Note: the PDK is modified. The flow below ran on IHP SG13G2 with a modified .lib file, in which the cells' delays, pin capacitances and power were randomly rescaled. The results are therefore not those of the original IHP SG13G2. The other PDK files (.lef, .gds, wire RC) are unchanged.

--- config.mk ---
export PLATFORM = ihp-sg13g2
export DESIGN_NAME = uart_tx
export DESIGN_NICKNAME = d
export VERILOG_FILES = /design/src/rtl/uart_tx.sv
export SDC_FILE = /design/constraint.sdc
export NUM_CORES = 1
export LEC_CHECK = 0
export BUFFER_PORTS_ARGS = -buffer_cell sg13g2_buf_2
export CAP_MARGIN = 30
export CORE_MARGIN = 18
export CORE_UTILIZATION = 40
export CTS_CLUSTER_DIAMETER = 120
export DETAILED_ROUTE_END_ITERATION = 10
export GPL_TIMING_DRIVEN = 0
export LIB_FILES = /design/modified/sg13g2_stdcell_typ_1p20V_25C.lib
export SYNTH_ARGS = -nofsm -noshare
export SYNTH_HDL_FRONTEND = slang
export SYNTH_SLANG_ARGS = --single-unit
--- constraint.sdc ---
create_clock -name CLKip -period 45.5 [get_ports CLKip]
set_input_delay 0 -clock CLKip [delete_from_list [all_inputs] [get_ports CLKip]]
set_output_delay 0 -clock CLKip [all_outputs]
set_load 0.05 [all_outputs]
--- src/rtl/uart_tx.sv ---
// UART transmitter: start bit, DATA_WDTH data bits LSB first, optional even parity, one stop bit.
// Define UART_TX_PARITY_EN to insert the even-parity bit between the data and stop bits.
module uart_tx #(
  parameter int FREQ_CLK  = 100000000,
  parameter int DATA_WDTH = 8,
  parameter int DEF_BAUD  = 115200
) (
  input  logic                 CLKip,
  input  logic                 rst,
  input  logic [31:0]          BAUD_RATEi,
  input  logic                 BAUD_RATE_WEi,
  input  logic                 VALIDi,
  input  logic [DATA_WDTH-1:0] DATAi,
  output logic                 READYo,
  output logic                 TXo,
  output logic                 DONEo
);

  localparam int IDX_W = $clog2(DATA_WDTH + 1);
  localparam logic [IDX_W-1:0] LAST_IDX = IDX_W'(DATA_WDTH - 1);
  localparam logic [31:0] FREQ_U = 32'(FREQ_CLK);
  localparam logic [31:0] DEF_Q  = 32'(FREQ_CLK / DEF_BAUD);
  localparam logic [31:0] DEF_N  = (DEF_Q < 32'd2) ? 32'd2 : DEF_Q;

  typedef enum logic [2:0] {IDLE, START, DATA, PARITY, STOP} state_t;

  state_t                 state, state_next;
  logic [31:0]            bit_period;
  logic [31:0]            frame_n, frame_n_next;
  logic [31:0]            cnt, cnt_next;
  logic [IDX_W-1:0]       idx, idx_next;
  logic [DATA_WDTH-1:0]   shift, shift_next;
  logic [31:0]            quot;
  logic                   accept;
  logic                   bit_end;
  logic                   tx_next, ready_next, done_next;

  assign quot   = FREQ_U / BAUD_RATEi;
  assign accept = READYo && VALIDi;

  // Requested bit period; frames pick it up only when they are accepted.
  always_ff @(posedge CLKip) begin
    if (rst)
      bit_period <= DEF_N;
    else if (BAUD_RATE_WEi && (BAUD_RATEi != 32'd0))
      bit_period <= (quot < 32'd2) ? 32'd2 : quot;
  end

`ifdef UART_TX_PARITY_EN
  logic parity;

  always_ff @(posedge CLKip) begin
    if (rst)
      parity <= 1'b0;
    else if (accept)
      parity <= ^DATAi;
  end
`endif

  always_ff @(posedge CLKip) begin
    if (rst) begin
      state   <= IDLE;
      frame_n <= DEF_N;
      cnt     <= 32'd0;
      idx     <= '0;
      shift   <= '0;
      TXo     <= 1'b1;
      READYo  <= 1'b0;
      DONEo   <= 1'b0;
    end else begin
      state   <= state_next;
      frame_n <= frame_n_next;
      cnt     <= cnt_next;
      idx     <= idx_next;
      shift   <= shift_next;
      TXo     <= tx_next;
      READYo  <= ready_next;
      DONEo   <= done_next;
    end
  end

  // Outputs are computed for the state being entered so they come straight off flops.
  always_comb begin
    state_next   = state;
    frame_n_next = frame_n;
    cnt_next     = cnt;
    idx_next     = idx;
    shift_next   = shift;
    tx_next      = 1'b1;
    ready_next   = 1'b0;
    done_next    = 1'b0;
    bit_end      = (cnt == frame_n - 32'd1);

    unique case (state)
      IDLE: begin
        if (accept) begin
          state_next   = START;
          frame_n_next = bit_period;
          cnt_next     = 32'd0;
          idx_next     = '0;
          shift_next   = DATAi;
        end
      end
      START: begin
        if (bit_end) begin
          state_next = DATA;
          cnt_next   = 32'd0;
          idx_next   = '0;
        end else begin
          cnt_next = cnt + 32'd1;
        end
      end
      DATA: begin
        if (bit_end) begin
          cnt_next = 32'd0;
          if (idx == LAST_IDX) begin
`ifdef UART_TX_PARITY_EN
            state_next = PARITY;
`else
            state_next = STOP;
`endif
          end else begin
            idx_next   = idx + IDX_W'(1);
            shift_next = shift >> 1;
          end
        end else begin
          cnt_next = cnt + 32'd1;
        end
      end
      PARITY: begin
        if (bit_end) begin
          state_next = STOP;
          cnt_next   = 32'd0;
        end else begin
          cnt_next = cnt + 32'd1;
        end
      end
      STOP: begin
        if (bit_end) begin
          state_next = IDLE;
          cnt_next   = 32'd0;
        end else begin
          cnt_next = cnt + 32'd1;
        end
      end
      default: state_next = IDLE;
    endcase

    case (state_next)
      IDLE:    ready_next = 1'b1;
      START:   tx_next    = 1'b0;
      DATA:    tx_next    = shift_next[0];
`ifdef UART_TX_PARITY_EN
      PARITY:  tx_next    = parity;
`endif
      default: tx_next    = 1'b1;
    endcase

    done_next = (state_next == STOP) && (cnt_next == frame_n_next - 32'd1);
  end

endmodule

--- ihp-sg13g2_excerpts/config.mk ---
# Excerpt of ihp-sg13g2/config.mk
# A value set with ?= is a default, which the design's own settings replace.
export DONT_USE_CELLS += \
sg13g2_lgcp_1 \
sg13g2_sighold \
sg13g2_slgcp_1 \
sg13g2_dfrbp_2
export MIN_ROUTING_LAYER    ?= Metal2
export MAX_ROUTING_LAYER    ?= Metal5
--- ihp-sg13g2_excerpts/tech.lef ---
# Excerpt of ihp-sg13g2/lef/sg13g2_tech.lef
LAYER Metal2
  TYPE ROUTING ;
  DIRECTION VERTICAL ;
  PITCH 0.48 ;
  WIDTH 0.20 ;
END Metal2
LAYER Metal3
  TYPE ROUTING ;
  DIRECTION HORIZONTAL ;
  PITCH 0.42 ;
  WIDTH 0.20 ;
END Metal3
LAYER Metal4
  TYPE ROUTING ;
  DIRECTION VERTICAL ;
  PITCH 0.48 ;
  WIDTH 0.20 ;
END Metal4
LAYER Metal5
  TYPE ROUTING ;
  DIRECTION HORIZONTAL ;
  PITCH 0.42 ;
  WIDTH 0.20 ;
END Metal5
# Excerpt of ihp-sg13g2/lef/sg13g2_stdcell.lef
SITE CoreSite
  CLASS CORE ;
  SIZE 0.48 BY 3.78 ;
END CoreSite
--- ihp-sg13g2_excerpts/setRC.tcl ---
# Excerpt of ihp-sg13g2/setRC.tcl
# kohm/um and pF/um, for estimates until the routed wires are extracted.
set_layer_rc -layer Metal2 -resistance 2.53519E-03 -capacitance 1.69121E-04
set_layer_rc -layer Metal3 -resistance 1.54329E-03 -capacitance 1.82832E-04
set_layer_rc -layer Metal4 -resistance 6.31424E-04 -capacitance 1.66454E-04
set_layer_rc -layer Metal5 -resistance 6.84051E-04 -capacitance 8.57431E-05
set_wire_rc -signal -resistance 2.07259E-03 -capacitance 1.73072E-04
set_wire_rc -clock -resistance 2.48603E-03 -capacitance 1.44812E-04
--- ihp-sg13g2_excerpts/modified/cells.lib ---
/* modified .lib (not the original values) */
/* An excerpt, not the whole library; the values are the modified ones that the flow read. It holds,
   for a selection of cell families, the type with the most instances after synthesis (run 1). It
   also covers part of the worst setup path after layout (run 1). Delay tables are given for some
   arcs of that path, cut to the rows and columns near its slews and loads. Where several tables fit
   an arc's edges, the slowest sets its delay; tables that set no delay on this path are left out.
   Further tables are examples, with their first few index points only. Other cells, attributes and
   tables are omitted. */
/* /design/modified/sg13g2_stdcell_typ_1p20V_25C.lib (modified) */
library (sg13g2_stdcell_typ_1p20V_25C) {
  delay_model : table_lookup;
  capacitive_load_unit (1,pf);
  leakage_power_unit : "1pW";
  time_unit : "1ns";
  voltage_unit : "1V";
  nom_voltage : 1.2;
  power_lut_template (POWER_7x7ds1) {
    variable_1 : input_transition_time;
    variable_2 : total_output_net_capacitance;
  }
  lu_table_template (TIMING_DELAY_7x7ds1) {
    variable_1 : input_net_transition;
    variable_2 : total_output_net_capacitance;
  }
  cell (sg13g2_a21oi_1) {
    area : 9.072;
    cell_leakage_power : 105.319;
    pin (Y) {
      direction : "output";
      function : "!((A1*A2)+B1)";
      timing () {
        related_pin : "A2";
        timing_sense : negative_unate;
        timing_type : combinational;
        cell_rise (TIMING_DELAY_7x7ds1) {
          index_1 ("0.0186, 0.0966, 0.174");
          index_2 ("0.001, 0.0234");
          values ( \
            "0.0445059, 0.151025", \
            "0.0673308, 0.177906", \
            "0.0811102, 0.200456" \
          );
        }
      }
    }
    pin (A1) {
      direction : "input";
      capacitance : 0.00259197;
    }
    pin (A2) {
      direction : "input";
      capacitance : 0.00262256;
    }
    pin (B1) {
      direction : "input";
      capacitance : 0.00247533;
    }
  }
  cell (sg13g2_and2_1) {
    area : 9.072;
    cell_leakage_power : 211.919;
    pin (X) {
      direction : "output";
      function : "(A*B)";
    }
    pin (A) {
      direction : "input";
      capacitance : 0.00261884;
    }
    pin (B) {
      direction : "input";
      capacitance : 0.0026122;
    }
  }
  cell (sg13g2_and2_2) {
    area : 10.8864;
    pin (X) {
      direction : "output";
      function : "(A*B)";
      timing () {
        related_pin : "A";
        timing_sense : positive_unate;
        timing_type : combinational;
        cell_rise (TIMING_DELAY_7x7ds1) {
          index_1 ("0.0186, 0.0966");
          index_2 ("0.001, 0.0468");
          values ( \
            "0.0648438, 0.126327", \
            "0.0935692, 0.155717" \
          );
        }
      }
    }
    pin (A) {
      direction : "input";
      capacitance : 0.0026148;
    }
    pin (B) {
      direction : "input";
      capacitance : 0.00262982;
    }
  }
  cell (sg13g2_buf_4) {
    area : 14.5152;
    cell_leakage_power : 327.233;
    pin (X) {
      direction : "output";
      function : "A";
      internal_power () {
        related_pin : "A";
        rise_power (POWER_7x7ds1) {
          index_1 ("0.0186, 0.0966, 0.174");
          index_2 ("0.001, 0.0936");
          values ( \
            "0.0199117, 0.0218775", \
            "0.01962, 0.020991", \
            "0.0199264, 0.0207106" \
          );
        }
      }
    }
    pin (A) {
      direction : "input";
      capacitance : 0.00303576;
    }
  }
  cell (sg13g2_buf_8) {
    area : 23.5872;
    pin (X) {
      direction : "output";
      function : "A";
      timing () {
        related_pin : "A";
        timing_sense : positive_unate;
        timing_type : combinational;
        cell_rise (TIMING_DELAY_7x7ds1) {
          index_1 ("0.0186, 0.0966");
          index_2 ("0.001, 0.1872, 0.312");
          values ( \
            "0.06034, 0.139008, 0.186384", \
            "0.101173, 0.181111, 0.228326" \
          );
        }
      }
    }
    pin (A) {
      direction : "input";
      capacitance : 0.00702394;
    }
  }
  cell (sg13g2_dfrbpq_1) {
    area : 48.9888;
    cell_leakage_power : 576.883;
    pin (Q) {
      direction : "output";
      function : "IQ";
      timing () {
        related_pin : "CLK";
        timing_sense : non_unate;
        timing_type : rising_edge;
        cell_rise (TIMING_DELAY_7x7ds1) {
          index_1 ("0.0186, 0.0966");
          index_2 ("0.001, 0.0234, 0.039");
          values ( \
            "0.189138, 0.268083, 0.320495", \
            "0.234598, 0.314239, 0.366792" \
          );
        }
      }
    }
    pin (CLK) {
      direction : "input";
      capacitance : 0.0026035;
    }
    pin (D) {
      direction : "input";
      capacitance : 0.00133444;
    }
    pin (RESET_B) {
      direction : "input";
      capacitance : 0.00478146;
    }
    ff (IQ,IQN) {
      clear : "RESET_B'";
      clocked_on : "CLK";
      next_state : "D";
    }
  }
  cell (sg13g2_inv_1) {
    area : 5.4432;
    cell_leakage_power : 81.2741;
    pin (Y) {
      direction : "output";
      function : "!(A)";
      timing () {
        related_pin : "A";
        timing_sense : negative_unate;
        timing_type : combinational;
        cell_rise (TIMING_DELAY_7x7ds1) {
          index_1 ("0.0186, 0.0966, 0.174");
          index_2 ("0.001, 0.0234, 0.039");
          values ( \
            "0.0215929, 0.0891417, 0.134544", \
            "0.0418251, 0.133748, 0.180959", \
            "0.0519323, 0.169082, 0.221799" \
          );
        }
      }
    }
    pin (A) {
      direction : "input";
      capacitance : 0.00252336;
    }
  }
  cell (sg13g2_mux2_1) {
    area : 18.144;
    cell_leakage_power : 179.827;
    pin (X) {
      direction : "output";
      function : "(!S*A0)+(S*A1)";
      timing () {
        related_pin : "S";
        timing_sense : negative_unate;
        timing_type : combinational;
        when : "(A0 * !A1)";
        cell_rise (TIMING_DELAY_7x7ds1) {
          index_1 ("0.0186, 0.0966");
          index_2 ("0.001, 0.0234, 0.039");
          values ( \
            "0.100539, 0.160779, 0.198784", \
            "0.129511, 0.189842, 0.227858" \
          );
        }
      }
    }
    pin (A0) {
      direction : "input";
      capacitance : 0.00239127;
    }
    pin (A1) {
      direction : "input";
      capacitance : 0.00248076;
    }
    pin (S) {
      direction : "input";
      capacitance : 0.00434327;
    }
  }
  cell (sg13g2_nand2_1) {
    area : 7.2576;
    cell_leakage_power : 77.9958;
    pin (Y) {
      direction : "output";
      function : "!(A*B)";
    }
    pin (A) {
      direction : "input";
      capacitance : 0.00352083;
    }
    pin (B) {
      direction : "input";
      capacitance : 0.00363331;
    }
  }
  cell (sg13g2_nand3_1) {
    area : 9.072;
    pin (Y) {
      direction : "output";
      function : "!(A*B*C)";
      timing () {
        related_pin : "A";
        timing_sense : negative_unate;
        timing_type : combinational;
        cell_fall (TIMING_DELAY_7x7ds1) {
          index_1 ("0.0966, 0.174, 0.3294");
          index_2 ("0.001, 0.0234, 0.039");
          values ( \
            "0.0583133, 0.182348, 0.260966", \
            "0.0719319, 0.211956, 0.29213", \
            "0.0908426, 0.261414, 0.349544" \
          );
        }
      }
    }
    pin (A) {
      direction : "input";
      capacitance : 0.00351332;
    }
    pin (B) {
      direction : "input";
      capacitance : 0.00367158;
    }
    pin (C) {
      direction : "input";
      capacitance : 0.00363459;
    }
  }
  cell (sg13g2_nor2_1) {
    area : 7.2576;
    cell_leakage_power : 80.4358;
    pin (Y) {
      direction : "output";
      function : "!(A+B)";
    }
    pin (A) {
      direction : "input";
      capacitance : 0.00270621;
    }
    pin (B) {
      direction : "input";
      capacitance : 0.00259796;
    }
  }
  cell (sg13g2_nor4_1) {
    area : 10.8864;
    pin (Y) {
      direction : "output";
      function : "!(A+B+C+D)";
      timing () {
        related_pin : "D";
        timing_sense : negative_unate;
        timing_type : combinational;
        cell_rise (TIMING_DELAY_7x7ds1) {
          index_1 ("0.0186, 0.0966, 0.174");
          index_2 ("0.039, 0.0648");
          values ( \
            "0.424515, 0.669968", \
            "0.445844, 0.692067", \
            "0.467671, 0.713912" \
          );
        }
      }
    }
    pin (A) {
      direction : "input";
      capacitance : 0.00265821;
    }
    pin (B) {
      direction : "input";
      capacitance : 0.00267267;
    }
    pin (C) {
      direction : "input";
      capacitance : 0.00264537;
    }
    pin (D) {
      direction : "input";
      capacitance : 0.00252101;
    }
  }
  cell (sg13g2_o21ai_1) {
    area : 9.072;
    cell_leakage_power : 135.505;
    pin (Y) {
      direction : "output";
      function : "!((A1+A2)*B1)";
      timing () {
        related_pin : "A2";
        timing_sense : negative_unate;
        timing_type : combinational;
        cell_fall (TIMING_DELAY_7x7ds1) {
          index_1 ("0.0186, 0.0966, 0.174");
          index_2 ("0.001, 0.0234");
          values ( \
            "0.0271325, 0.0922344", \
            "0.0431703, 0.116431", \
            "0.0519372, 0.13638" \
          );
        }
      }
      internal_power () {
        related_pin : "B1";
        rise_power (POWER_7x7ds1) {
          index_1 ("0.0186, 0.0966");
          index_2 ("0.001, 0.0234");
          values ( \
            "0.00201958, 0.00263202", \
            "0.00183669, 0.00235055" \
          );
        }
      }
    }
    pin (A1) {
      direction : "input";
      capacitance : 0.00289953;
    }
    pin (A2) {
      direction : "input";
      capacitance : 0.00287292;
    }
    pin (B1) {
      direction : "input";
      capacitance : 0.00276028;
    }
  }
  cell (sg13g2_or2_1) {
    area : 9.072;
    cell_leakage_power : 112.597;
    pin (X) {
      direction : "output";
      function : "(A+B)";
    }
    pin (A) {
      direction : "input";
      capacitance : 0.00241938;
    }
    pin (B) {
      direction : "input";
      capacitance : 0.00225118;
    }
  }
  cell (sg13g2_or4_1) {
    area : 14.5152;
    pin (X) {
      direction : "output";
      function : "(A+B+C+D)";
      timing () {
        related_pin : "B";
        timing_sense : positive_unate;
        timing_type : combinational;
        cell_fall (TIMING_DELAY_7x7ds1) {
          index_1 ("0.0966, 0.174");
          index_2 ("0.001, 0.0234");
          values ( \
            "0.143417, 0.203509", \
            "0.157083, 0.217596" \
          );
        }
      }
    }
    pin (A) {
      direction : "input";
      capacitance : 0.00253609;
    }
    pin (B) {
      direction : "input";
      capacitance : 0.00244721;
    }
    pin (C) {
      direction : "input";
      capacitance : 0.0024151;
    }
    pin (D) {
      direction : "input";
      capacitance : 0.00233464;
    }
  }
  cell (sg13g2_tiehi) {
    area : 7.2576;
    cell_leakage_power : 88.8411;
    pin (L_HI) {
      direction : "output";
      function : "1";
    }
  }
  cell (sg13g2_xnor2_1) {
    area : 14.5152;
    cell_leakage_power : 253.197;
    pin (Y) {
      direction : "output";
      function : "!(A^B)";
      timing () {
        related_pin : "A";
        timing_sense : non_unate;
        timing_type : combinational;
        cell_rise (TIMING_DELAY_7x7ds1) {
          index_1 ("0.0186, 0.0966, 0.174");
          index_2 ("0.001, 0.0234");
          values ( \
            "0.0462367, 0.158453", \
            "0.0696471, 0.185796", \
            "0.0841901, 0.209412" \
          );
        }
      }
      internal_power () {
        related_pin : "B";
        rise_power (POWER_7x7ds1) {
          index_1 ("0.0186, 0.0966, 0.174");
          index_2 ("0.001, 0.0234");
          values ( \
            "0.00596599, 0.0059412", \
            "0.0057131, 0.00583134", \
            "0.00571729, 0.0058418" \
          );
        }
      }
    }
    pin (A) {
      direction : "input";
      capacitance : 0.00668993;
    }
    pin (B) {
      direction : "input";
      capacitance : 0.00605509;
    }
  }
}
The following results are with the modified .lib, not the original.
* Word-level counts from Yosys, hierarchy flattened *
Cells that the tools add are included.

cells by class
  equal/unequal tests = 14
  order comparisons = 1
  reductions and logical operators = 11
  add/sub/neg operators = 4
  multiplexer cells = 24
  div/mod/pow operators = 1

operators by type and width
  operator                                              number
  2-to-1 mux 32 bit                                     5
  == test 32 bit                                        2
  one-hot mux 32 bit (2 select lines)                   1
  subtractor 32 x 1 -> 32 bit (second input constant)   2
  adder 32 x 1 -> 32 bit (second input constant)        1
  divider 27 x 32 -> 32 bit (first input constant)      1
  < comparator 32 x 2 -> 1 bit (second input constant)  1
  nonzero test 32 bit                                   1
  2-to-1 mux 8 bit                                      3
  2-to-1 mux 3 bit                                      6
  2-to-1 mux 4 bit                                      4
  one-hot mux 8 bit (2 select lines)                    1
  one-hot mux 3 bit (5 select lines)                    1
  one-hot mux 4 bit (3 select lines)                    1
  == test 3 x 2 -> 1 bit (second input constant)        3
  != test 2 bit (second input constant)                 4
  == test 3 x 1 -> 1 bit (second input constant)        2
  == test 3 bit (second input constant)                 2
  zero test 3 bit                                       2
  AND reduction 5 bit                                   1
  adder 4 x 1 -> 4 bit (second input constant)          1
  == test 4 x 3 -> 1 bit (second input constant)        1
  AND reduction 4 bit                                   1
  OR reduction 4 bit                                    1
  other kinds (5)                                       7

word-level totals
  register bits = 114
  word-level logic and storage cells = 65
  input bits = 44

* Depth between registers and ports, before layout *
Gate-level depths: netlist (run 1).

  depth after elaboration = 6
  mapped depth = 246

* Worst setup path before layout (run 1) *
No wires, ideal clock.

  kind = in2reg
  start = input BAUD_RATEi[19]
  end = register bit_period[0]
  setup slack = 25.034 ns
  buffers on the path = 80
  data arrival time = 20.324 ns
  stages = 236
  cell sequence = buf_8 -> nor4_2 -> and4_1 -> buf_8 -> and2_2 -> buf_8 -> nand3_1 -> buf_4 -> mux2_1 -> buf_2 -> nor2_2 -> buf_8 -> a21oi_2 -> buf_8 -> mux2_1 -> buf_8 -> and2_1 -> a221oi_1 -> [200 not listed] -> nand3_1 -> a21o_1 -> buf_4 -> nand2_2 -> buf_8 -> a21o_1 -> a221oi_1 -> or4_1 -> a21oi_1 -> o21ai_1 -> a22oi_1 -> o21ai_1 -> nand2_1 -> a22oi_1 -> a22oi_1 -> a21o_1 -> nand4_1 -> a21o_1

between the ends
  cells in the longest elaborated chain, start to end = 3
  elaborated cells between the ends (all ways) = 5
  classes of those cells = div (1); order compare (1); mux (1); reduce/logical (2)

ends and longest elaborated chain
  element                       line  text
  start, declared               10    input logic [31:0] BAUD_RATEi,
  divider 27 x 32 -> 32 bit     38    assign quot = FREQ_U / BAUD_RATEi;
  < comparator 32 x 2 -> 1 bit  46    bit_period <= (quot < 32'd2) ? 32'd2 : quot;
  2-to-1 mux 32 bit             46
  end signal, assigned          46
  end, declared                 28    logic [31:0] bit_period;

Parallel ways exist; a longest one is shown, timed or not.
A chain may end at the register's enable or synchronous reset.

* Final worst setup path (run 1) *
  start = input BAUD_RATEi[15]
  end = register bit_period[0]

Same word-level chain as after synthesis.

* The excerpt's cells in the synthesized netlist (run 1) *
instances and area
  cell                           number  total area (µm²)
  o21ai_1                        726     6586.3
  nor2_1                         669     4855.3
  nand2_1                        664     4819.0
  a21oi_1                        598     5425.1
  xnor2_1                        592     8593.0
  buf_4                          382     5544.8
  nand3_1                        311     2821.4
  and2_1                         242     2195.4
  inv_1                          189     1028.8
  buf_8                          183     4316.5
  mux2_1                         128     2322.4
  dfrbpq_1                       110     5388.8
  or2_1                          103     934.4
  nor4_1                         87      947.1
  or4_1                          39      566.1
  and2_2                         3       32.7
  tiehi                          1       7.3
  types not in the excerpt (30)  2260    25465.4
  all cells                      7287    81849.7

* Slew, load and delay along the final worst setup path (run 1) *
With extracted wires. A load is pins plus wire; the timer also models wire resistance, so a delay can differ from the table's value at that load.

start of the path
  kind = in2reg
  arrival at the input port = 0.0000 ns

arc by arc
  cell              pins     edges         input wire delay (ns)  input transition (ns)  fanout  output load (pF)  cell delay (ns)  arrival at the output (ns)
  buf_4             A -> X   fall -> fall  0.0000                 0.0001                 7       0.0723            0.1090           0.1090
  nor4_1            D -> Y   fall -> rise  0.0030                 0.0751                 2       0.0416            0.4630           0.5751
  and4_1            B -> X   rise -> rise  0.0027                 0.5874                 1       0.0094            0.2340           0.8118
  buf_8             A -> X   rise -> rise  0.0001                 0.0570                 8       0.0522            0.1010           0.9129
  and2_2            A -> X   rise -> rise  0.0032                 0.0428                 1       0.0082            0.0835           0.9996
  buf_8             A -> X   rise -> rise  0.0001                 0.0306                 3       0.0164            0.0731           1.0728
  buf_1             A -> X   rise -> rise  0.0003                 0.0238                 8       0.0399            0.1764           1.2495
  nand3_1           A -> Y   rise -> fall  0.0006                 0.1812                 1       0.0044            0.0941           1.3441
  buf_4             A -> X   fall -> fall  0.0000                 0.0716                 7       0.0369            0.1218           1.4659
  mux2_1            S -> X   fall -> rise  0.0003                 0.0461                 1       0.0035            0.1176           1.5838
  buf_2             A -> X   rise -> rise  0.0000                 0.0293                 4       0.0195            0.0967           1.6806
  nor2_2            A -> Y   rise -> fall  0.0002                 0.0538                 1       0.0084            0.0375           1.7183
  [229 not listed]  --       --            --                     --                     --      --                --               --
  a221oi_1          B1 -> Y  rise -> fall  0.0000                 0.0311                 2       0.0103            0.0734           31.6301
  or4_1             B -> X   fall -> fall  0.0002                 0.0971                 1       0.0033            0.1497           31.7799
  a21oi_1           A2 -> Y  fall -> rise  0.0000                 0.0294                 1       0.0065            0.0738           31.8537
  o21ai_1           A2 -> Y  rise -> fall  0.0001                 0.0652                 1       0.0121            0.0712           31.9250
  a22oi_1           B2 -> Y  fall -> rise  0.0002                 0.0645                 1       0.0060            0.0778           32.0030
  o21ai_1           B1 -> Y  rise -> fall  0.0001                 0.0720                 1       0.0037            0.0399           32.0430
  nand2_1           B -> Y   fall -> rise  0.0000                 0.0296                 1       0.0114            0.0512           32.0942
  a22oi_1           A2 -> Y  rise -> fall  0.0002                 0.0496                 2       0.0127            0.0900           32.1845
  a22oi_1           A2 -> Y  fall -> rise  0.0003                 0.0807                 1       0.0035            0.0814           32.2661
  a21o_1            A2 -> X  rise -> rise  0.0000                 0.0562                 1       0.0087            0.1012           32.3674
  nand4_1           C -> Y   rise -> fall  0.0002                 0.0397                 1       0.0048            0.0977           32.4652
  a21o_1            A2 -> X  fall -> fall  0.0000                 0.0808                 1       0.0107            0.1244           32.5896

end of the path
  data arrival time = 32.5898 ns
  required time = 45.5816 ns
  setup slack = 12.9918 ns

The following results are with the modified .lib, not the original.
==> reports/qor.csv, run 1 <==
stage;metric;value;unit
setup_path;dominant cell type by count on the critical path;buf_1;
power;switching portion of total power;0.3526;
setup_path;element type at the critical path end;flop;
setup_path;sort of element at the start of the critical path;input pin;
layout;highest-count cells in the layout ignoring fill and taps;o21ai_1, buf_1, nor2_1;
place;post-detailed-placement cell area;85810;um^2
clock_tree;number of buffers inserted to repair setup after CTS;0;
clock_tree;number of clock sinks;110;
power;sequential power share;0.274;
routing;number of vias after detailed routing;54200;
clock_tree;Clock Root Buffer;buf_16;
power;Tot Pwr;395.9;uW
floorplanning;site row count;119;
power;power per cell area;4.566;nW/um^2
yosys;Syn Area/Cell;11.23;um^2
setup_path;CP bufs+invs;113;
floorplanning;number of tap instances;0;
grt;number of global-route vias before repair;50730;
timing;final number of max-transition violations;0;
run_status;violations in the final reports;max-fanout violations;
timing;Worst Clk Skew;0.01143;ns
setup_path;highest net fanout along the worst path;8;
setup_path;Crit path arrival time;32.59;ns
routing;Total Wirelength;249700;um
layout;number of diodes;0;
layout;synth-to-layout area growth;5.925;%
floorplanning;die extent in y;488.4;um
setup_path;Worst Path Class, Setup;input pin to flop;
clock_tree;clock tree from TritonCTS;built;
place;pre-CTS setup slack;13.58;ns
clock_tree;number of buffers created by CTS;17;
place;count of input and output buffers;23;
grt;initial antenna violation count;2;
run;Maximum Capacitance Violations;0;
timing;number of max-fanout violations in the final report;1;
floorplanning;initial standard-cell utilization of the core;0.4029;
clock_tree;clock-pin slew on the worst setup and hold paths;0.03;ns
layout;net count of the finished layout;7896;
routing;first-pass iteration count of the detailed router;5;
floorplanning;Core Region;203200;um^2
clock_tree;H-Tree Depth;4;
grt;wire length of the first global-routing pass;368000;um
power;Sw Pwr;139.6;uW
routing;Avg Vias per Cell;6.903;
routing;Final ANT Viol Nets;0;
run_status;run status;finished, violations left;
grt;total track usage;0.1309;
floorplanning;# IOs;47;
power;share of total power in the clock network;0.242;
yosys;count of different cell masters after synthesis;47;
routing;# DRC;0;
grt;Remaining Overflow, GRT;0;
yosys;Post-Syn Instances;7287;
power;total leakage power;11120;nW
timing;final critical-path required period;32.51;ns
yosys;main flop type after synthesis;dfrbpq_1;
power;Int Power;245.2;uW
setup_path;cell family with most CP delay;buffers and inverters;
timing;RSZ-0062 raised after global routing;no;
yosys;post-synthesis sequential area ratio;0.06584;
power;combinational share of power;0.483;
routing;average wire length per cell after detail routing;31.81;um
timing;hold violation count in the final report;0;
layout;leading cell type in the layout, fill and taps excluded;o21ai_1;
clock_tree;clock buffer depth;2;
yosys;synthesized cell area;81860;um^2
clock_tree;later-pin clock latency in the skew report;0.23;ns
routing;drt first-iter violations;4576;
yosys;synthesis-stage register bit count;110;
timing;top achievable clock speed;30.76;MHz
floorplanning;die outline area;238500;um^2
grt;largest net degree at the start of global routing;17;
setup_path;Critical Path Slowest Stage Cell;nor4_1;
timing;setup violation total in the final timing report;0;
power;VDD IR max;654.2;uV
layout;proportion of layout cells with a drive suffix above 1;0.1327;
timing;setup TNS;0;ns
timing;Worst Slack Setup Final;12.99;ns
timing;worst rel slew slack;0.7657;
hold_path;class of the tightest hold or removal check;input pin to flop;
setup_path;Critical Path RT;45.58;ns
place;Detailed Place HPWL;215800;um
layout;Final Util;0.4268;
yosys;synthesis warning total;1;
setup_path;delay of the slowest cell on the worst path;0.46;ns
timing;measured slew at the worst slew-check pin;0.5874;ns
place;weighted congestion at the end of routability-driven global placement;0.5211;
layout;filler cell count in the final layout;13410;
layout;cell area after layout;86710;um^2
floorplanning;overall die width;488.4;um
timing;final critical-path share of the clock period;0.7145;
[layout make-up]
cell class | count | area [um^2] | share of cell area
Multi-Input combinational cell | 5878 | 60650 | 0.6995
Buffer | 1096 | 14670 | 0.1692
Sequential cell | 110 | 5389 | 0.06215
Timing Repair Buffer | 437 | 3277 | 0.03779
Inverter | 202 | 1138 | 0.01312
Tie cell | 110 | 798.3 | 0.009207
Clock buffer | 17 | 771.1 | 0.008893
Clock inverter | 2 | 10.89 | 0.0001256
[final timing paths]
path | start | to | slack (ns) | cells past startpoint
max | BAUD_RATEi[15] | bit_period[0] | 12.99 | 253
min | DATAi[0] | shift[0] | 0.06 | 4
max reg2reg | frame_n[3] | DONEo | 39.41 | 39
min reg2reg | idx[3] | idx[3] | 0.30 | 1
[registers in the layout, indices dropped and copies added, names as in the netlist, 3 cells and up]
| signal | flops |
|---|---|
| bit_period | 28 |
| shift | 8 |
| idx | 4 |
| frame_n | 32 |
| state | 3 |
| cnt | 32 |
[stage by stage]
step                      instances  hold slack (ns)
after global placement         7419           0.1745
final                          7852          0.06310
after detailed placement       7826           0.1879
after global routing           7852          0.02908
after CTS                      7852          0.03598
after floorplan                7396          0.09792
[cells by family after synthesis]
group	Yosys count	synth area share
compound gates	1994	0.2527
buf+inv	1298	0.1931
flops	110	0.06584
xor+xnor	689	0.1222
mux	129	0.02862
simple gates	3066	0.3374
other cells	1	0.00008867
[power by group through the flow]
stage / sequential (mW) / clock (mW) / combinational, mW
6_report: 0.109 / 0.0960 / 0.191
5_1_grt: 0.109 / 0.0905 / 0.206
4_1_cts: 0.109 / 0.0875 / 0.187
3_5_place_dp: 0.110 / 0 / 0.186
3_3_place_gp: 0.110 / 0 / 0.173
2_1_floorplan: 0.110 / 0 / 0.135
[what timing repair did]
action,in CTS,in global routing
endpoints found under the hold margin,7,0
gates resized for setup,0,0
hold buffers,7,0
[per-layer routing]
layer | routed length (um) | up-vias | GRT usage
Metal3 | 114200 | 2772 | 0.2174
Metal5 | 355 | - | 0
Metal2 | 112700 | 25360 | 0.3039
Metal4 | 22400 | 50 | 0.01082
Metal1 | - | 26030 | -
[worst register-to-register path: cells and delay by family, from the launching register on]
kind	cells	stage delay, ns
buffers and inverters	9	1.46
flip-flops	1	0.20
AND/OR/NAND/NOR	26	3.79
XOR/XNOR	1	0.11
AO/OA/AOI/OAI	3	0.31
[Yosys cell counts, types with 183 or more instances]
master    instances  area (um^2)
nand2_1         664         4819
inv_1           189         1029
buf_2           212         1923
a21oi_1         598         5425
xnor2_1         592         8593
a22oi_1         185         2007
nor2_1          669         4855
a221oi_1        213         3092
buf_8           183         4316
nor3_1          231         2096
nand3_1         311         2821
buf_4           382         5545
and2_1          242         2195
o21ai_1         726         6586
buf_1           304         2206
a21o_1          207         2629
Note: power is estimated with default switching activity, not from simulation.
==> run 2, diff against run 1 <==
- ABC_AREA: default -> 1
- clock period: 45.5 -> 27.1 ns (I/O delays scaled with it)
The following results are with the modified .lib, not the original.
==> run 2 against run 1 <==
The run still ends with max-fanout violations unresolved. Clock skew down 0.0060 ns. Total power up 40%. Count of clock-buffer cells in the layout unchanged. Utilization up 3.9 points. Die area down 25%. Critical path type unchanged.
==> reports/qor.csv, run 2 <==
stage;metric;value;unit;change
floorplanning;Core Region;149400;um^2;-26%
yosys;post-synthesis sequential area ratio;0.08948;;+0.02364
timing;final critical-path required period;25.93;ns;
setup_path;depth of the most critical reg-to-reg path;41;;+5.1%
setup_path;Critical Path RT;27.18;ns;-18.40 ns
yosys;Post-Syn Instances;5206;;-29%
power;switching portion of total power;0.3014;;-0.05123
layout;net count of the finished layout;6095;;-23%
timing;number of max-fanout violations in the final report;1;;unchanged
power;Int Power;379.2;uW;+55%
power;Sw Pwr;167.0;uW;+20%
hold_path;class of the tightest hold or removal check;input pin to flop;;
yosys;count of different cell masters after synthesis;48;;+2.1%
layout;synth-to-layout area growth;15.56;%;
power;VDD IR max;669.0;uV;+2.3%
setup_path;Critical path destination;bit_period[0];;
power;Tot Pwr;554.0;uW;+40%
clock_tree;clock-pin slew on the worst setup and hold paths;0.03;ns;about the same
run_status;violations in the final reports;max-fanout violations;;
power;combinational share of power;0.393;;-0.090
clock_tree;H-Tree Depth;4;;unchanged
setup_path;reg2reg start;frame_n[1];;
floorplanning;overall die width;424.0;um;-13%
setup_path;terminus of the critical flop-to-flop path;DONEo;;
setup_path;setup slack on the worst flop-to-flop path;22.16;ns;-17.25 ns
place;Detailed Place HPWL;135700;um;-37%
setup_path;Crit path arrival time;26.00;ns;-6.59 ns
floorplanning;initial standard-cell utilization of the core;0.4032;;about the same
routing;average wire length per cell after detail routing;26.80;um;-16%
layout;proportion of layout cells with a drive suffix above 1;0.3221;;+0.1894
timing;top achievable clock speed;38.57;MHz;
place;weighted congestion at the end of routability-driven global placement;0.4850;;-6.9%
setup_path;source of the critical timing path;BAUD_RATEi[28];;
power;power per cell area;7.960;nW/um^2;+74%
yosys;Synth area leader;nor2_2;;
routing;Avg Vias per Cell;5.909;;-14%
timing;final number of max-transition violations;0;;unchanged
layout;Cell Count, Final, Fillers Out;6053;;-23%
timing;hold violation count in the final report;0;;unchanged
timing;worst rel slew slack;0.7856;;+0.01981
yosys;synthesis-stage register bit count;110;;unchanged
floorplanning;die outline area;179800;um^2;-25%
setup_path;sort of element at the start of the critical path;input pin;;
grt;Remaining Overflow, GRT;0;;unchanged
timing;final critical-path share of the clock period;0.9568;;
grt;number of global-route vias before repair;32650;;-36%
layout;leading cell type in the layout, fill and taps excluded;nor2_1;;
clock_tree;Clock Root Buffer;buf_16;;
floorplanning;die extent in y;424.0;um;-13%
routing;number of vias after detailed routing;35770;;-34%
routing;first-pass iteration count of the detailed router;5;;unchanged
power;total leakage power;7826;nW;-30%
routing;drt first-iter violations;2422;;-47%
yosys;most instantiated library cell after synthesis;nor2_1;;
floorplanning;number of tap instances;0;;unchanged
power;sequential power share;0.335;;+0.061
place;instance count after placement with tap cells included;5524;;-29%
routing;Final ANT Viol Nets;0;;unchanged
run_status;run status;finished, violations left;;
setup_path;delay of the slowest cell on the worst path;0.21;ns;-0.25 ns
grt;initial antenna violation count;0;;-2
yosys;synthesized cell area;60230;um^2;-26%
setup_path;Critical Path Slowest Stage Cell;buf_4;;
run;Maximum Capacitance Violations;0;;unchanged
timing;Worst Clk Skew;0.005464;ns;-0.005966 ns
power;share of total power in the clock network;0.273;;+0.031
clock_tree;clock tree from TritonCTS;built;;
clock_tree;number of clock sinks;110;;unchanged
setup_path;dominant cell type by count on the critical path;o21ai_1;;
place;count of input and output buffers;21;;-8.7%
yosys;synthesis warning total;1;;unchanged
yosys;Syn Area/Cell;11.57;um^2;+3.0%
routing;Total Wirelength;162200;um;-35%
grt;largest net degree at the start of global routing;17;;unchanged
timing;setup TNS;0;ns;unchanged
clock_tree;number of buffers created by CTS;17;;unchanged
yosys;commonest cells in the synthesized netlist;nor2_1, nor2_2, o21ai_1, inv_1, nand2_1;;
floorplanning;site row count;102;;-14%
timing;measured slew at the worst slew-check pin;0.5377;ns;-0.04967 ns
setup_path;Worst Path Class, Setup;input pin to flop;;
setup_path;element type at the critical path end;flop;;
clock_tree;clock buffer depth;2;;unchanged
yosys;portion of synthesized cell area occupied by the leading cell type;0.1038;;-0.001225
yosys;main flop type after synthesis;dfrbpq_1;;
routing;# DRC;0;;unchanged
layout;largest registers;cnt x32, frame_n x32, bit_period x28;;
layout;highest-count cells in the layout ignoring fill and taps;nor2_1, buf_1, nor2_2;;
yosys;top area cells in the synthesized netlist;nor2_2, nor2_1, buf_16;;
setup_path;highest net fanout along the worst path;8;;unchanged
timing;setup violation total in the final timing report;0;;unchanged
floorplanning;# IOs;47;;unchanged
grt;total track usage;0.1103;;-0.02061
grt;wire length of the first global-routing pass;231700;um;-37%
clock_tree;later-pin clock latency in the skew report;0.22;ns;about the same
## run 2: cell types whose count changed after synthesis, moves of 262 or more
cell / previous run / this run
a21oi_1: 598 / 336
buf_4: 382 / 30
nand2_1: 664 / 366
nand3_1: 311 / 45
nor2_2: 32 / 574
o21ai_1: 726 / 458
xnor2_1: 592 / 264
## run 2: cell families (layout without fill, tap and decap cells)
kind of cell,after synthesis,count (layout),synth area share
buffers and inverters,931,1667,0.2169
xor gates and xnor gates,355,355,0.08556
muxes,13,13,0.004158
other,1,112,0.0001205
and+or+nand+nor,2749,2749,0.4266
AOI/OAI and AO/OA,1047,1047,0.1772
DFF,110,110,0.08948
## run 2: repair_timing
item / 4_1_cts / 5_1_grt
hold buffers: 8 / 0
gates resized for setup: 165 / 236
setup buffers: 135 / 391
pin swaps: 63 / 258
endpoints found under the hold margin: 9 / 0
setup endpoints to repair: 5 / 3
## run 2: worst min-delay path by stage
stage	startpoint	endpoint	slack, ns	cells past startpoint
floorplan	DATAi[7]	shift[7]	0.10	2
global placement	DATAi[7]	shift[7]	0.18	3
detailed placement	DATAi[7]	shift[7]	0.18	3
CTS	DATAi[0]	shift[0]	0.02	4
global route	DATAi[0]	shift[0]	0.03	4
finish	DATAi[0]	shift[0]	0.04	4
## run 2: layout make-up
type / instances / area (um^2)
clock buffers: 17 / 771.1
multi-input cells: 4164 / 42350
clock inverters: 2 / 10.89
plain buffers: 353 / 9215
inverters: 574 / 3930
fillers: 9362 / 79750
flip-flops and latches: 110 / 5389
diodes: 2 / 10.89
tie cells: 110 / 798.3
repair buffers: 721 / 7120
## run 2: through the flow
| step | hold WS, ns | setup WS (ns) | util | area, um^2 |
|---|---|---|---|---|
| after global routing | 0.02695 | -0.5749 | 0.4659 | 69590 |
| after detailed placement | 0.1781 | -7.603 | 0.4190 | 62570 |
| final | 0.04474 | 1.171 | 0.4660 | 69600 |
| after floorplan | 0.1001 | 6.867 | - | 61020 |
| after CTS | 0.01501 | 0.004594 | 0.4361 | 65130 |
| after global placement | 0.1758 | 1.803 | 0.4098 | 61210 |
## run 2: metal layers
layer | track usage | part of all wire | vias up | wire length (um)
Metal1 | - | - | 18060 | -
Metal2 | 0.2562 | 0.48 | 16350 | 78510
Metal3 | 0.1867 | 0.45 | 1349 | 73170
Metal4 | 0.004745 | 0.064 | 14 | 10370
Metal5 | 0 | 0.00089 | - | 144
## run 2: power by group through the flow
stage / Clock (mW) / Sequential, mW / Combinational (mW)
floorplan: 0 / 0.187 / 0.154
global placement: 0 / 0.187 / 0.190
detailed placement: 0 / 0.187 / 0.200
CTS: 0.147 / 0.185 / 0.204
global route: 0.152 / 0.186 / 0.235
finish: 0.151 / 0.185 / 0.217
## run 2: critical path: cells and delay by family
family | cells | cell delay (ns)
AOI/OAI and AO/OA | 83 | 6.88
and+or+nand+nor | 122 | 8.14
xor gates and xnor gates | 1 | 0.10
buffers and inverters | 135 | 10.86
==> run 3, diff against run 2 <==
- CORE_UTILIZATION: 40 -> 25
The following results are with the modified .lib, not the original.
==> run 3 against run 2 <==
The run still ends with max-fanout violations unresolved. Sequential power about the same. Design area decreased by 3.3%. Count of clock-buffer cells in the layout unchanged. Via count is 1.7% lower. Utilization decreased by 18 points. Clock skew rose by 0.013 ns. Register-to-register slack got worse by 0.19 ns. First-iteration DRC count fell by 2.8%. Critical endpoint unchanged.
==> reports/qor.csv, run 3 (same netlist as run 2, synthesis figures left out) <==
stage;metric;value;unit;change
timing;worst rel slew slack;0.7900;;+0.004454
setup_path;Critical Path Slowest Stage Cell;o21ai_1;;
floorplanning;Core Region;239200;um^2;+60%
layout;highest-count cells in the layout ignoring fill and taps;nor2_1, nor2_2, buf_1;;
layout;filler cell count in the final layout;16600;;+77%
setup_path;sort of element at the start of the critical path;input pin;;
power;power per cell area;8.304;nW/um^2;+4.3%
grt;largest net degree at the start of global routing;17;;unchanged
timing;top achievable clock speed;38.05;MHz;-1.3%
place;Detailed Place HPWL;138300;um;+1.9%
floorplanning;overall die width;526.8;um;+24%
routing;average wire length per cell after detail routing;27.71;um;+3.4%
routing;first-pass iteration count of the detailed router;5;;unchanged
clock_tree;clock tree from TritonCTS;built;;
routing;number of vias after detailed routing;35150;;-1.7%
floorplanning;# IOs;47;;unchanged
setup_path;delay of the slowest cell on the worst path;0.21;ns;about the same
timing;final critical-path share of the clock period;0.9698;;+0.01300
clock_tree;clock buffer depth;2;;unchanged
hold_path;hold_sp;DATAi[0];;
layout;net count of the finished layout;5903;;-3.2%
clock_tree;H-Tree Depth;4;;unchanged
setup_path;CP bufs+invs;127;;-5.9%
clock_tree;number of clock sinks;110;;unchanged
layout;largest registers;cnt x32, frame_n x32, bit_period x28;;
power;Tot Pwr;558.6;uW;+0.83%
setup_path;element type at the critical path end;flop;;
clock_tree;later-pin clock latency in the skew report;0.23;ns;about the same
grt;number of global-route vias before repair;33120;;+1.4%
layout;footprint of the flip-flops and latches;5389;um^2;unchanged
timing;Post-Route Hold Slack;0.04763;ns;+0.002889 ns
routing;# DRC;0;;unchanged
timing;number of max-fanout violations in the final report;1;;unchanged
floorplanning;initial standard-cell utilization of the core;0.2518;;-0.1515
clock_tree;number of buffers created by CTS;17;;unchanged
setup_path;dominant cell type by count on the critical path;buf_1;;
routing;Avg Vias per Cell;6.000;;+1.5%
routing;Final ANT Viol Nets;0;;unchanged
floorplanning;number of tap instances;0;;unchanged
setup_path;cell family with most CP delay;buffers and inverters;;
grt;initial antenna violation count;0;;unchanged
power;VDD IR max;530.2;uV;-21%
floorplanning;site row count;129;;+26%
grt;total track usage;0.07149;;-0.03883
floorplanning;die outline area;277500;um^2;+54%
routing;Metal2 routed wirelength after detailed routing;77710;um;-1.0%
routing;sum of Metal3 wire segment lengths after detailed routing;71700;um;-2.0%
timing;measured slew at the worst slew-check pin;0.5265;ns;-0.01117 ns
timing;RSZ-0062 raised after global routing;yes;;
layout;footprint of the multi-input gates;42210;um^2;-0.33%
place;count of input and output buffers;21;;unchanged
timing;setup violation total in the final timing report;0;;unchanged
routing;drt first-iter violations;2353;;-2.8%
setup_path;Worst Path Class, Setup;input pin to flop;;
timing;final number of max-transition violations;0;;unchanged
run;Maximum Capacitance Violations;0;;unchanged
layout;leading cell type in the layout, fill and taps excluded;nor2_1;;
hold_path;number of stages on the worst hold path;4;;unchanged
setup_path;depth of the most critical reg-to-reg path;42;;+2.4%
layout;proportion of layout cells with a drive suffix above 1;0.3243;;+0.002192
floorplanning;die extent in y;526.8;um;+24%
layout;synth-to-layout area growth;11.70;%;
grt;Remaining Overflow, GRT;0;;unchanged
setup_path;terminus of the critical flop-to-flop path;DONEo;;
hold_path;Hold EP;shift[0];;
setup_path;reg2reg start;frame_n[1];;
power;total leakage power;16560;nW;+110%
layout;number of diodes;0;;-2
routing;total Metal4 wirelength after detailed routing;12920;um;+25%
grt;wire length of the first global-routing pass;235400;um;+1.6%
setup_path;Critical Path RT;27.19;ns;about the same
routing;Total Wirelength;162400;um;+0.10%
timing;final critical-path required period;26.28;ns;+0.3522 ns
clock_tree;Clock Root Buffer;buf_16;;
place;instance count after placement with tap cells included;5524;;unchanged
hold_path;class of the tightest hold or removal check;input pin to flop;;
run_status;violations in the final reports;max-fanout violations;;
run_status;run status;finished, violations left;;
timing;Worst Clk Skew;0.01835;ns;+0.01288 ns
clock_tree;clock-pin slew on the worst setup and hold paths;0.03;ns;about the same
layout;Cell Count, Final, Fillers Out;5859;;-3.2%
setup_path;setup slack on the worst flop-to-flop path;21.97;ns;-0.19 ns
setup_path;highest net fanout along the worst path;8;;unchanged
setup_path;Crit path arrival time;26.37;ns;+0.37 ns
place;weighted congestion at the end of routability-driven global placement;0.4822;;-0.58%
timing;hold violation count in the final report;0;;unchanged
-- run 3: cell count changes in the layout (fill, tap and decap cells not counted), moves of 13 or more --
cell | previous run | this run
buf_8 | 116 | 138
nor2_1 | 780 | 801
buf_1 | 698 | 512
buf_16 | 180 | 150
nor2_2 | 625 | 604
nand2_2 | 240 | 227
nand2_1 | 334 | 347
-- run 3: tightest hold or removal path: stages --
cell	delay, ns
buf_2	0.06
nor2b_1	0.05
a221oi_1	0.08
nor2_1	0.04
-- run 3: worst max-delay path by stage --
| stage | startpoint | to | depth (start not counted) |
|---|---|---|---|
| detailed placement | BAUD_RATEi[21] | bit_period[0] | 312 |
| global placement | BAUD_RATEi[25] | bit_period[0] | 309 |
| floorplan | BAUD_RATEi[24] | bit_period[0] | 311 |
| finish | BAUD_RATEi[25] | bit_period[0] | 347 |
| CTS | BAUD_RATEi[21] | bit_period[0] | 337 |
| global route | BAUD_RATEi[25] | bit_period[0] | 345 |
-- run 3: timing repair --
action	in CTS	in global routing
gates cloned	0	0
endpoints found under the setup margin	5	3
setup buffers	109	211
gates resized for setup	169	138
pin swaps	52	187
endpoints found under the hold margin	8	0
hold buffers	8	0
-- run 3: layout make-up --
class / instances / share of cell area
timing repair buffer: 528 / 0.07506
sequential: 110 / 0.08010
buffer: 354 / 0.1358
clock buffer: 17 / 0.01146
inverter: 574 / 0.05810
tie: 110 / 0.01187
clock inverter: 2 / 0.0001618
multi-input combinational: 4164 / 0.6275
-- run 3: report_power, final --
part,internal (mW),total (mW),switching [mW]
logic,0.0916,0.214,0.121
registers,0.184,0.185,0.00109
clock network,0.101,0.160,0.0436
-- run 3: layer usage --
layer   share of wire  up-vias  GRT usage
Metal2           0.48    16070     0.1652
Metal1              -    17660          -
Metal4          0.080       16   0.008319
Metal3           0.44     1402     0.1175
Metal5        0.00022        -          0
-- run 3: stage by stage --
| step | cell area, um^2 | util | setup slack, ns | setup TNS, ns |
|---|---|---|---|---|
| final | 67270 | 0.2812 | 0.8190 | 0 |
| after global routing | 67270 | 0.2812 | -0.9161 | -0.9390 |
| after CTS | 64990 | 0.2717 | 0.03268 | 0 |
| after detailed placement | 62570 | 0.2616 | -7.546 | -22.78 |
| after global placement | 61210 | 0.2559 | 1.837 | 0 |
| after floorplan | 61020 | - | 6.867 | 0 |
